[src/rtl/npu_act_wr_arbiter_pkg.sv]
// Shared constants and small helpers for the activation write-back arbiter.
// Neuron count and address width match the values npu_layer is built with.
package npu_act_wr_arbiter_pkg;

   localparam int LOG2_ACT_ADDR_WIDTH = 10;
   localparam int NPU_NUM_NEURONS     = 32;
   localparam int RR_IDX_W            = 5;
   localparam int WR_COUNT_W          = 16;

   typedef logic [NPU_NUM_NEURONS-1:0] ch_vec_t;
   typedef logic [RR_IDX_W-1:0]        ch_idx_t;
   typedef logic [WR_COUNT_W-1:0]      wr_count_t;

   localparam wr_count_t WR_COUNT_MAX = '1;

   // Round-robin successor; the index width makes 31 wrap to 0.
   function automatic ch_idx_t next_ptr(input ch_idx_t idx);
      return idx + ch_idx_t'(1);
   endfunction

endpackage

[src/rtl/npu_rr_arbiter.sv]
// Combinational round-robin pick: first set request at or after ptr, wrapping.
// Zero latency; no backpressure of its own (caller gates the grant).
module npu_rr_arbiter
   import npu_act_wr_arbiter_pkg::*;
(
   input  logic [NPU_NUM_NEURONS-1:0] req,
   input  logic [RR_IDX_W-1:0]        ptr,
   output logic [NPU_NUM_NEURONS-1:0] gnt,
   output logic [RR_IDX_W-1:0]        gnt_idx,
   output logic                       gnt_vld
);

   ch_vec_t                      at_or_after;
   logic [2*NPU_NUM_NEURONS-1:0] dbl_req;

   always_comb begin
      at_or_after = ~((ch_vec_t'(1) << ptr) - ch_vec_t'(1));
      // Lower half holds requests at/after ptr, upper half the unmasked copy
      // so the scan naturally wraps past channel 31.
      dbl_req = {req, req & at_or_after};
      gnt_vld = 1'b0;
      gnt_idx = '0;
      for (int i = 2*NPU_NUM_NEURONS-1; i >= 0; i--) begin
         if (dbl_req[i]) begin
            gnt_vld = 1'b1;
            gnt_idx = ch_idx_t'(i);
         end
      end
      gnt = gnt_vld ? (ch_vec_t'(1) << gnt_idx) : '0;
   end

endmodule

[src/rtl/npu_act_wr_arbiter.sv]
// Serialises neuron activation write-backs onto one RAM write port, round-robin.
// One-cycle request-to-write latency; act_mem_ready=0 withholds grants, requests stay held.
module npu_act_wr_arbiter
   import npu_act_wr_arbiter_pkg::*;
#(
   parameter int DATA_WIDTH = 16,
   parameter int ADDR_WIDTH = LOG2_ACT_ADDR_WIDTH,
   parameter int NUM_CH     = NPU_NUM_NEURONS
) (
   input  logic                         clk,
   input  logic                         rst,
   input  logic [NUM_CH-1:0]            hw_mem_wr,
   input  logic [NUM_CH*ADDR_WIDTH-1:0] hw_mem_wr_addr,
   input  logic [NUM_CH*DATA_WIDTH-1:0] hw_mem_wr_data,
   output logic [NUM_CH-1:0]            hw_mem_wr_ack_p,
   input  logic                         act_mem_ready,
   output logic                         act_mem_we,
   output logic [ADDR_WIDTH-1:0]        act_mem_addr,
   output logic [DATA_WIDTH-1:0]        act_mem_wdata,
   input  logic                         clr_p,
   output logic [WR_COUNT_W-1:0]        wr_count,
   output logic                         idle,
   output logic                         req_drop_err
);

   logic [NUM_CH-1:0]     eligible;
   logic [NUM_CH-1:0]     arb_gnt;
   logic [RR_IDX_W-1:0]   arb_idx;
   logic                  arb_vld;
   logic                  grant;
   logic                  drop_det;

   logic                  we_q, we_d;
   logic [ADDR_WIDTH-1:0] addr_q, addr_d;
   logic [DATA_WIDTH-1:0] wdata_q, wdata_d;
   logic [NUM_CH-1:0]     ack_q, ack_d;
   logic [RR_IDX_W-1:0]   rr_ptr_q, rr_ptr_d;
   logic [WR_COUNT_W-1:0] wr_count_q, wr_count_d;
   logic                  drop_err_q, drop_err_d;
   logic [NUM_CH-1:0]     wr_prev_q, wr_prev_d;
   logic [NUM_CH-1:0]     ack_prev_q, ack_prev_d;

   // A channel acked this cycle still shows its request; it drops it next cycle.
   assign eligible = hw_mem_wr & ~ack_q;

   npu_rr_arbiter u_rr_arbiter (
      .req     (eligible),
      .ptr     (rr_ptr_q),
      .gnt     (arb_gnt),
      .gnt_idx (arb_idx),
      .gnt_vld (arb_vld)
   );

   always_comb begin
      grant    = act_mem_ready & arb_vld;
      we_d     = grant;
      ack_d    = grant ? arb_gnt : '0;
      addr_d   = addr_q;
      wdata_d  = wdata_q;
      rr_ptr_d = rr_ptr_q;
      if (grant) begin
         addr_d   = hw_mem_wr_addr[ADDR_WIDTH*arb_idx +: ADDR_WIDTH];
         wdata_d  = hw_mem_wr_data[DATA_WIDTH*arb_idx +: DATA_WIDTH];
         rr_ptr_d = next_ptr(arb_idx);
      end
   end

   always_comb begin
      wr_count_d = wr_count_q;
      if (clr_p) begin
         wr_count_d = '0;
      end else if (we_q && (wr_count_q != WR_COUNT_MAX)) begin
         wr_count_d = wr_count_q + WR_COUNT_W'(1);
      end
      // A request that falls without a preceding ack was abandoned by its neuron.
      drop_det   = |(wr_prev_q & ~hw_mem_wr & ~ack_prev_q);
      drop_err_d = drop_det | (drop_err_q & ~clr_p);
      wr_prev_d  = hw_mem_wr;
      ack_prev_d = ack_q;
   end

   always_ff @(posedge clk or negedge rst) begin
      if (!rst) begin
         we_q       <= 1'b0;
         addr_q     <= '0;
         wdata_q    <= '0;
         ack_q      <= '0;
         rr_ptr_q   <= '0;
         wr_count_q <= '0;
         drop_err_q <= 1'b0;
         wr_prev_q  <= '0;
         ack_prev_q <= '0;
      end else begin
         we_q       <= we_d;
         addr_q     <= addr_d;
         wdata_q    <= wdata_d;
         ack_q      <= ack_d;
         rr_ptr_q   <= rr_ptr_d;
         wr_count_q <= wr_count_d;
         drop_err_q <= drop_err_d;
         wr_prev_q  <= wr_prev_d;
         ack_prev_q <= ack_prev_d;
      end
   end

   assign act_mem_we      = we_q;
   assign act_mem_addr    = addr_q;
   assign act_mem_wdata   = wdata_q;
   assign hw_mem_wr_ack_p = ack_q;
   assign wr_count        = wr_count_q;
   assign req_drop_err    = drop_err_q;
   assign idle            = ~|eligible & ~we_q;

endmodule
[config.mk]
export PLATFORM = asap7
export DESIGN_NAME = npu_act_wr_arbiter
export DESIGN_NICKNAME = d
export VERILOG_FILES = /design/src/rtl/npu_act_wr_arbiter_pkg.sv /design/src/rtl/npu_rr_arbiter.sv /design/src/rtl/npu_act_wr_arbiter.sv
export SDC_FILE = /design/constraint.sdc
export NUM_CORES = 1
export LEC_CHECK = 0
export BUFFER_PORTS_ARGS = -buffer_cell BUFx2_ASAP7_75t_R
export CAP_MARGIN = 20
export CORE_AREA = 1 1 31.4 31.6
export CORNER = TC
export DETAILED_ROUTE_END_ITERATION = 12
export DIE_AREA = 0 0 32.4 32.6
export GPL_TIMING_DRIVEN = 0
export SLEW_MARGIN = 25
export SYNTH_ARGS = -nofsm -noshare
export SYNTH_HDL_FRONTEND = slang
export SYNTH_SLANG_ARGS = --single-unit
export TNS_END_PERCENT = 10
[constraint.sdc]
# times in ps, capacitances in fF
create_clock -name clk -period 660 [get_ports clk]
set_input_delay 99 -clock clk [delete_from_list [all_inputs] [get_ports clk]]
set_output_delay 99 -clock clk [all_outputs]
set_load 5 [all_outputs]
==> summary.md, run 1 <==
| Metric | Value |
|---|---|
| FF+latch count, synth | `145` |
| Final setup TNS | `0 ps` |
| MaxCap Viol Count | `0` |
| Status | `finished clean` |
| Via/cell ratio | `8.26` |
| Filler instances | `5083` |
| Tcrit/Tclk final | `99.3%` |
| Worst-path fanout max | `10` |
| Hold crit path type | `in -> async` |
| Post-route DRC | `0` |
| Gate Count Post-Synth | `2084` |
| Ports | `945` |
| Die Wd | `32.4 µm` |
| Fmax | `1530 MHz` |
| Routed wire length | `15600 µm` |
| Main synth FF type | `DFFASRHQNx1` |
| Skew final | `12.3 ps` |
| Diode count | `0` |
| Clock root buffer | `BUFx8` |
| Starting DRT DRC Count | `852` |
| Number of buffers created by CTS | `17` |
| Seq/Total Area, Yosys | `23.6%` |
| Core area | `926 µm²` |
| R2r setup slk | `5 ps` |
| GR Layer Usage M2 | `32.8%` |
| Num rows | `113` |
| Ys Warns | `1` |
| IO buf count | `944` |
| Critical path's slowest cell | `DFFASRHQNx1` |
| DR WL/cell | `4.43 µm` |
| Post-Layout Cell Count | `3514` |
| Grt ovf | `0` |
| Vias in the first global route | `25893` |
| Hold Slack | `10.5 ps` |
| Final Util | `35.5%` |
| Worst-skew pair later-pin latency | `86 ps` |
| Post-route ant nets | `0` |
| Delay-heaviest family, CP | `simple AND/OR/NAND/NOR gates` |
| Final Setup Violations | `0` |
| Share of cells above drive strength 1 | `51.9%` |
| Worst path required time | `719 ps` |
| Worst path bufs/invs | `4` |
| Tmin final | `655 ps` |
| CTS H-Tree Depth | `4` |
| Netlist cell types | `38` |
| Vias | `29026` |
| First-pass GRT wire length | `20000 µm` |
| Area of the die | `1060 µm²` |
| Avg Inst Size Synth | `0.112 µm²` |
| Worst slew pin tran | `148 ps` |
| Clock transition at path regs | `14 ps` |
| Setup crit end kind | `register` |
| M3 wire len | `6560 µm` |
| Chip height | `32.6 µm` |
| RSZ-0062 raised after global routing | `yes` |
| Slew HR | `53.9%` |
| Placed insts | `3457` |
| M4 Track Usage GR | `11.8%` |
| Gr usage total | `17.0%` |
| Number of nets in the layout | `4087` |
| Pin count of the biggest net entering global routing | `65` |
| M3 usage | `30.6%` |
| Setup CP Type | `reg -> reg` |
| Most used cell, CP | `AO21x1` |
| GRT Max-Usage Layer | `M2` |
| Critical Path Source Type | `register` |
| Worst path arrival time | `715 ps` |
| WL M2 | `4830 µm` |
| M4 WL | `2710 µm` |
| Fin. Hold Viols | `0` |
| Area growth, synth to finish | `41.0%` |
| Asr flop ratio synth | `100%` |
| Drt pass-1 iters | `5` |
| Final Wtd Congestion | `0.673` |
| Starting density of the core | `25.2%` |
| Pins Over Slew Limit | `0` |
| CTS tree | `built` |
| Clk sinks | `145` |
| Post-synth design cell area | `233 µm²` |
| Dpl hpwl | `13300 µm` |
| Largest stage delay on the critical path | `73 ps` |
| Bufs on Longest Clock Path | `2` |
| Crit-path cells | `BUFx3 > AND2x2 > AO21x1 > AND3x1 > INVx1 > OA21x2 > OR4x1 > AO21x1 > AO21x1 > OA21x2 > NAND3x2 > AND2x2 > BUFx3 > BUFx4f > AND3x1 > OR4x1 > OA211x2 > AO22x1 > OR3x1` |
==> registers in the layout (all words and copies together) (netlist names) <==
register / count
hw_mem_wr_ack_p: 32
req_drop_err: 1
act_mem_addr: 10
wr_prev_q: 32
ack_prev_q: 32
act_mem_wdata: 16
rr_ptr_q: 5
act_mem_we: 1
wr_count: 16
==> metal layers <==
layer  up-vias  part of all wire (%)
M1        9803                     -
M5          28                   8.9
M7           -                     0
M2       14978                    31
M4         846                    17
M3        3371                    42
M6           0                  0.54
==> worst register-to-register path: cells and delay by family, from the launching register on <==
family | cells | stage delay [ps]
simple gates | 8 | 262
flops | 1 | 73
buf+inv | 4 | 113
compound gates | 7 | 186
==> cells in the final DEF (no fill, tap or decap), drive strengths merged, types with 2 or more instances in the layout <==
master / count
TIEHI: 145
DFFASRHQN: 145
OR3: 45
AND4: 31
AOI21: 10
XNOR2: 3
AO21: 157
NAND2: 92
AND3: 455
INV: 192
AO32: 30
AO22: 29
OAI21: 39
OR4: 114
OA33: 15
AND2: 162
AO221: 63
OA21: 49
AOI22: 2
OR2: 40
BUF: 1202
NOR2: 24
OA22: 52
OA211: 124
NAND3: 3
CKINVDC: 3
==> final cells by class <==
| type | instances | area (µm²) | share of cell area, % |
|---|---|---|---|
| well taps | 283 | 8.25 | 2.51 |
| clock inverters | 12 | 1.87 | 0.567 |
| plain buffers | 211 | 17.7 | 5.39 |
| multi-input cells | 1544 | 154 | 46.8 |
| flip-flops and latches | 145 | 55.0 | 16.7 |
| inverters | 183 | 8.02 | 2.44 |
| tie cells | 145 | 6.34 | 1.93 |
| clock buffers | 19 | 5.66 | 1.72 |
| repair buffers | 972 | 72.2 | 21.9 |
==> synthesized netlist by cell type (all sizes together), types with 2 or more instances <==
cell type / instances / area, µm²
AND3: 455 / 39.8
AO21: 157 / 13.7
AO221: 63 / 9.19
AO32: 30 / 3.50
NAND3: 3 / 0.612
OA22: 52 / 7.58
DFFASRHQN: 145 / 55.0
OR2: 40 / 3.50
AO22: 29 / 3.81
AOI21: 10 / 1.17
NOR2: 24 / 2.16
XNOR2: 3 / 0.481
BUF: 211 / 16.4
OAI21: 39 / 4.55
OR4: 114 / 11.6
AND2: 162 / 14.2
OA21: 49 / 5.00
OA211: 124 / 14.5
AND4: 31 / 3.16
AOI22: 2 / 0.292
NAND2: 92 / 8.11
OR3: 45 / 3.95
OA33: 15 / 2.19
INV: 183 / 8.00
==> stage by stage <==
step | setup WS, ps | area [µm²]
finish | 4.75 | 329
global placement | -82.3 | 317
detailed placement | -81.5 | 318
global route | -5.86 | 329
floorplan | 77.3 | 240
CTS | -0.921 | 327
==> kinds of logic after synthesis <==
kind of cell | after synthesis | share of synthesized area [%]
xor+xnor | 3 | 0.206
simple gates | 969 | 37.5
buf+inv | 394 | 10.5
compound gates | 572 | 28.2
other cells | 1 | 0.0187
flops | 145 | 23.6
==> worst paths after layout <==
check	end	cells past startpoint	startpoint
worst max-delay path	act_mem_addr[3]$_DFFE_PN0P_	19	rr_ptr_q[3]$_DFFE_PN0P_
worst min-delay path	ack_prev_q[22]$_DFF_PN0_	1	rst
worst max register to register	act_mem_addr[3]$_DFFE_PN0P_	19	rr_ptr_q[3]$_DFFE_PN0P_
worst min register to register	ack_prev_q[17]$_DFF_PN0_	1	hw_mem_wr_ack_p[17]$_DFF_PN0_
max in group asynchronous	act_mem_wdata[9]$_DFFE_PN0P_	2	rst
min in group clk	wr_prev_q[19]$_DFF_PN0_	1	hw_mem_wr[19]
==> timing repair <==
action / 4_1_cts / 5_1_grt
setup endpoints to repair: 36 / 27
gates resized for setup: 42 / 37
hold buffers: 0 / 0
pin swaps: 4 / 8
cloned: 1 / 0
setup buffers: 16 / 10
Power of run 1 is left out: the tool's default activity adds up to more than one toggle a clock period on the data nets, which glitch-free logic cannot reach.
==> inputs of run 2 (changes only) <==
Settings changed: CELL_PAD_IN_SITES_DETAIL_PLACEMENT set to 1, CELL_PAD_IN_SITES_GLOBAL_PLACEMENT set to 1, CORE_AREA 1 1 31.4 31.6 to 1 1 31.1 31.3, DIE_AREA 0 0 32.4 32.6 to 0 0 32.1 32.3, PLACE_DENSITY_LB_ADDON set to 0.1.
==> summary.md, run 2 (synthesis gave the netlist of run 1 again) <==
| Metric | Value |
|---|---|
| Status | `finished clean` |
| Number of buffers created by CTS | `17` |
| Post-route DRC | `0` |
| Worst-skew pair later-pin latency | `81 ps` |
| FF-to-FF path depth | `19` |
| Clock transition at path regs | `14 ps` |
| Drt pass-1 iters | `5` |
| Area of the die | `1040 µm²` |
| DR WL/cell | `4.51 µm` |
| Chip height | `32.3 µm` |
| Hold Slack | `17.9 ps` |
| First-pass GRT wire length | `20400 µm` |
| Setup crit end kind | `register` |
| Post-route ant nets | `0` |
| Reg area | `55.0 µm²` |
| Hold crit path type | `in -> async` |
| R2r setup slk | `8 ps` |
| Worst R2R End | `act_mem_addr[6]$_DFFE_PN0P_` |
| Worst path arrival time | `723 ps` |
| Clk sinks | `145` |
| Diode count | `0` |
| RSZ-0062 raised after global routing | `yes` |
| Core area | `900 µm²` |
| Worst r2r src | `rr_ptr_q[1]$_DFFE_PN0P_` |
| Via/cell ratio | `8.23` |
| CTS tree | `built` |
| Starting density of the core | `25.9%` |
| Largest stage delay on the critical path | `74 ps` |
| Ports | `945` |
| Bufs on Longest Clock Path | `2` |
| Filler instances | `6173` |
| Most used cell, CP | `OA21x2` |
| Critical path's slowest cell | `DFFASRHQNx1` |
| Tcrit/Tclk final | `98.9%` |
| MaxCap Viol Count | `0` |
| Multi-input logic area | `154 µm²` |
| Skew final | `9.37 ps` |
| Crit-path cells | `BUFx6f > OA21x2 > OA211x2 > INVx1 > NOR2x1 > OA21x2 > OR4x1 > AO21x1 > AO21x1 > OA21x2 > NAND3x2 > NAND2x2 > BUFx12f > BUFx4f > AND3x1 > OR4x1 > OA211x2 > AO22x1 > OR3x1` |
| Worst path required time | `730 ps` |
| Commonest non-fill, non-tap cells in the layout | `BUFx2, AND3x1, INVx1` |
| CTS H-Tree Depth | `4` |
| IO buf count | `944` |
| Area growth, synth to finish | `40.6%` |
| Number of nets in the layout | `4083` |
| Setup CP Type | `reg -> reg` |
| Starting DRT DRC Count | `576` |
| Share of cells above drive strength 1 | `51.8%` |
| Vias | `28848` |
| Fin. Hold Viols | `0` |
| Pins Over Slew Limit | `0` |
| Vias in the first global route | `26569` |
| Post-place instance area | `318 µm²` |
| Final Wtd Congestion | `0.670` |
| Clock root buffer | `BUFx8` |
| Tmin final | `652 ps` |
| Fmax | `1530 MHz` |
| Die Wd | `32.1 µm` |
| Gr usage total | `17.4%` |
| Commonest non-fill, non-tap cell in the layout | `BUFx2` |
| Dpl hpwl | `13700 µm` |
| Final setup TNS | `0 ps` |
| Routed wire length | `15800 µm` |
| Grt ovf | `0` |
| Final instance area | `328 µm²` |
| Slew HR | `65.4%` |
| Num rows | `111` |
| Critical path launch point | `rr_ptr_q[1]$_DFFE_PN0P_` |
| Critical Path Source Type | `register` |
| Worst-path fanout max | `10` |
| Final Util | `36.5%` |
| Worst slew pin tran | `111 ps` |
| Pin count of the biggest net entering global routing | `56` |
| Final Setup Violations | `0` |
==> run 2: layout make-up <==
class | instances | area share (%)
multi-input combinational | 1545 | 47.0
timing repair buffer | 967 | 21.9
sequential | 145 | 16.8
buffer | 211 | 5.33
tap | 278 | 2.47
inverter | 183 | 2.44
tie | 145 | 1.93
clock buffer | 20 | 1.72
clock inverter | 12 | 0.440
==> run 2: what timing repair did <==
| item | CTS | global route |
|---|---|---|
| cloned | 0 | 2 |
| hold buffers | 0 | 0 |
| gates resized for setup | 25 | 41 |
| setup buffers | 6 | 14 |
| pin swaps | 1 | 5 |
| setup endpoints to repair | 26 | 31 |
==> run 2: routing by layer <==
layer  share of wire [%]  vias up  track usage (%)  wire length [µm]
M5                   9.2       26             9.22              1460
M7                  0.12        -            0.172                19
M6                  0.24       12            0.255                38
M4                    14      665             9.71              2230
M2                    35    15732             35.4              5460
M3                    42     2614             31.5              6610
M1                     -     9799                -                 -
==> run 2: worst max path at each step <==
stage | endpoint | slack [ps] | cells past startpoint
5_1_grt | act_mem_wdata[3]$_DFFE_PN0P_ | -2 | 20
4_1_cts | act_mem_wdata[14]$_DFFE_PN0P_ | -1 | 19
3_3_place_gp | act_mem_addr[1]$_DFFE_PN0P_ | -60 | 19
2_1_floorplan | act_mem_wdata[10]$_DFFE_PN0P_ | 77 | 18
6_report | act_mem_addr[6]$_DFFE_PN0P_ | 8 | 19
3_5_place_dp | act_mem_addr[1]$_DFFE_PN0P_ | -58 | 19
==> run 2: per-stage QoR <==
step	setup slack, ps	cells
after detailed placement	-57.7	3452
after CTS	-1.30	3490
final	7.53	3506
after global placement	-59.8	3450
after floorplan	77.3	2228
after global routing	-1.55	3506
==> run 2: worst max-delay path: cells and delay by family, from the launching register on <==
family	cells	cell delay [ps]
compound gates	8	241
buf+inv	4	108
flops	1	74
simple gates	7	207
Power of run 2 is left out for the same reason.
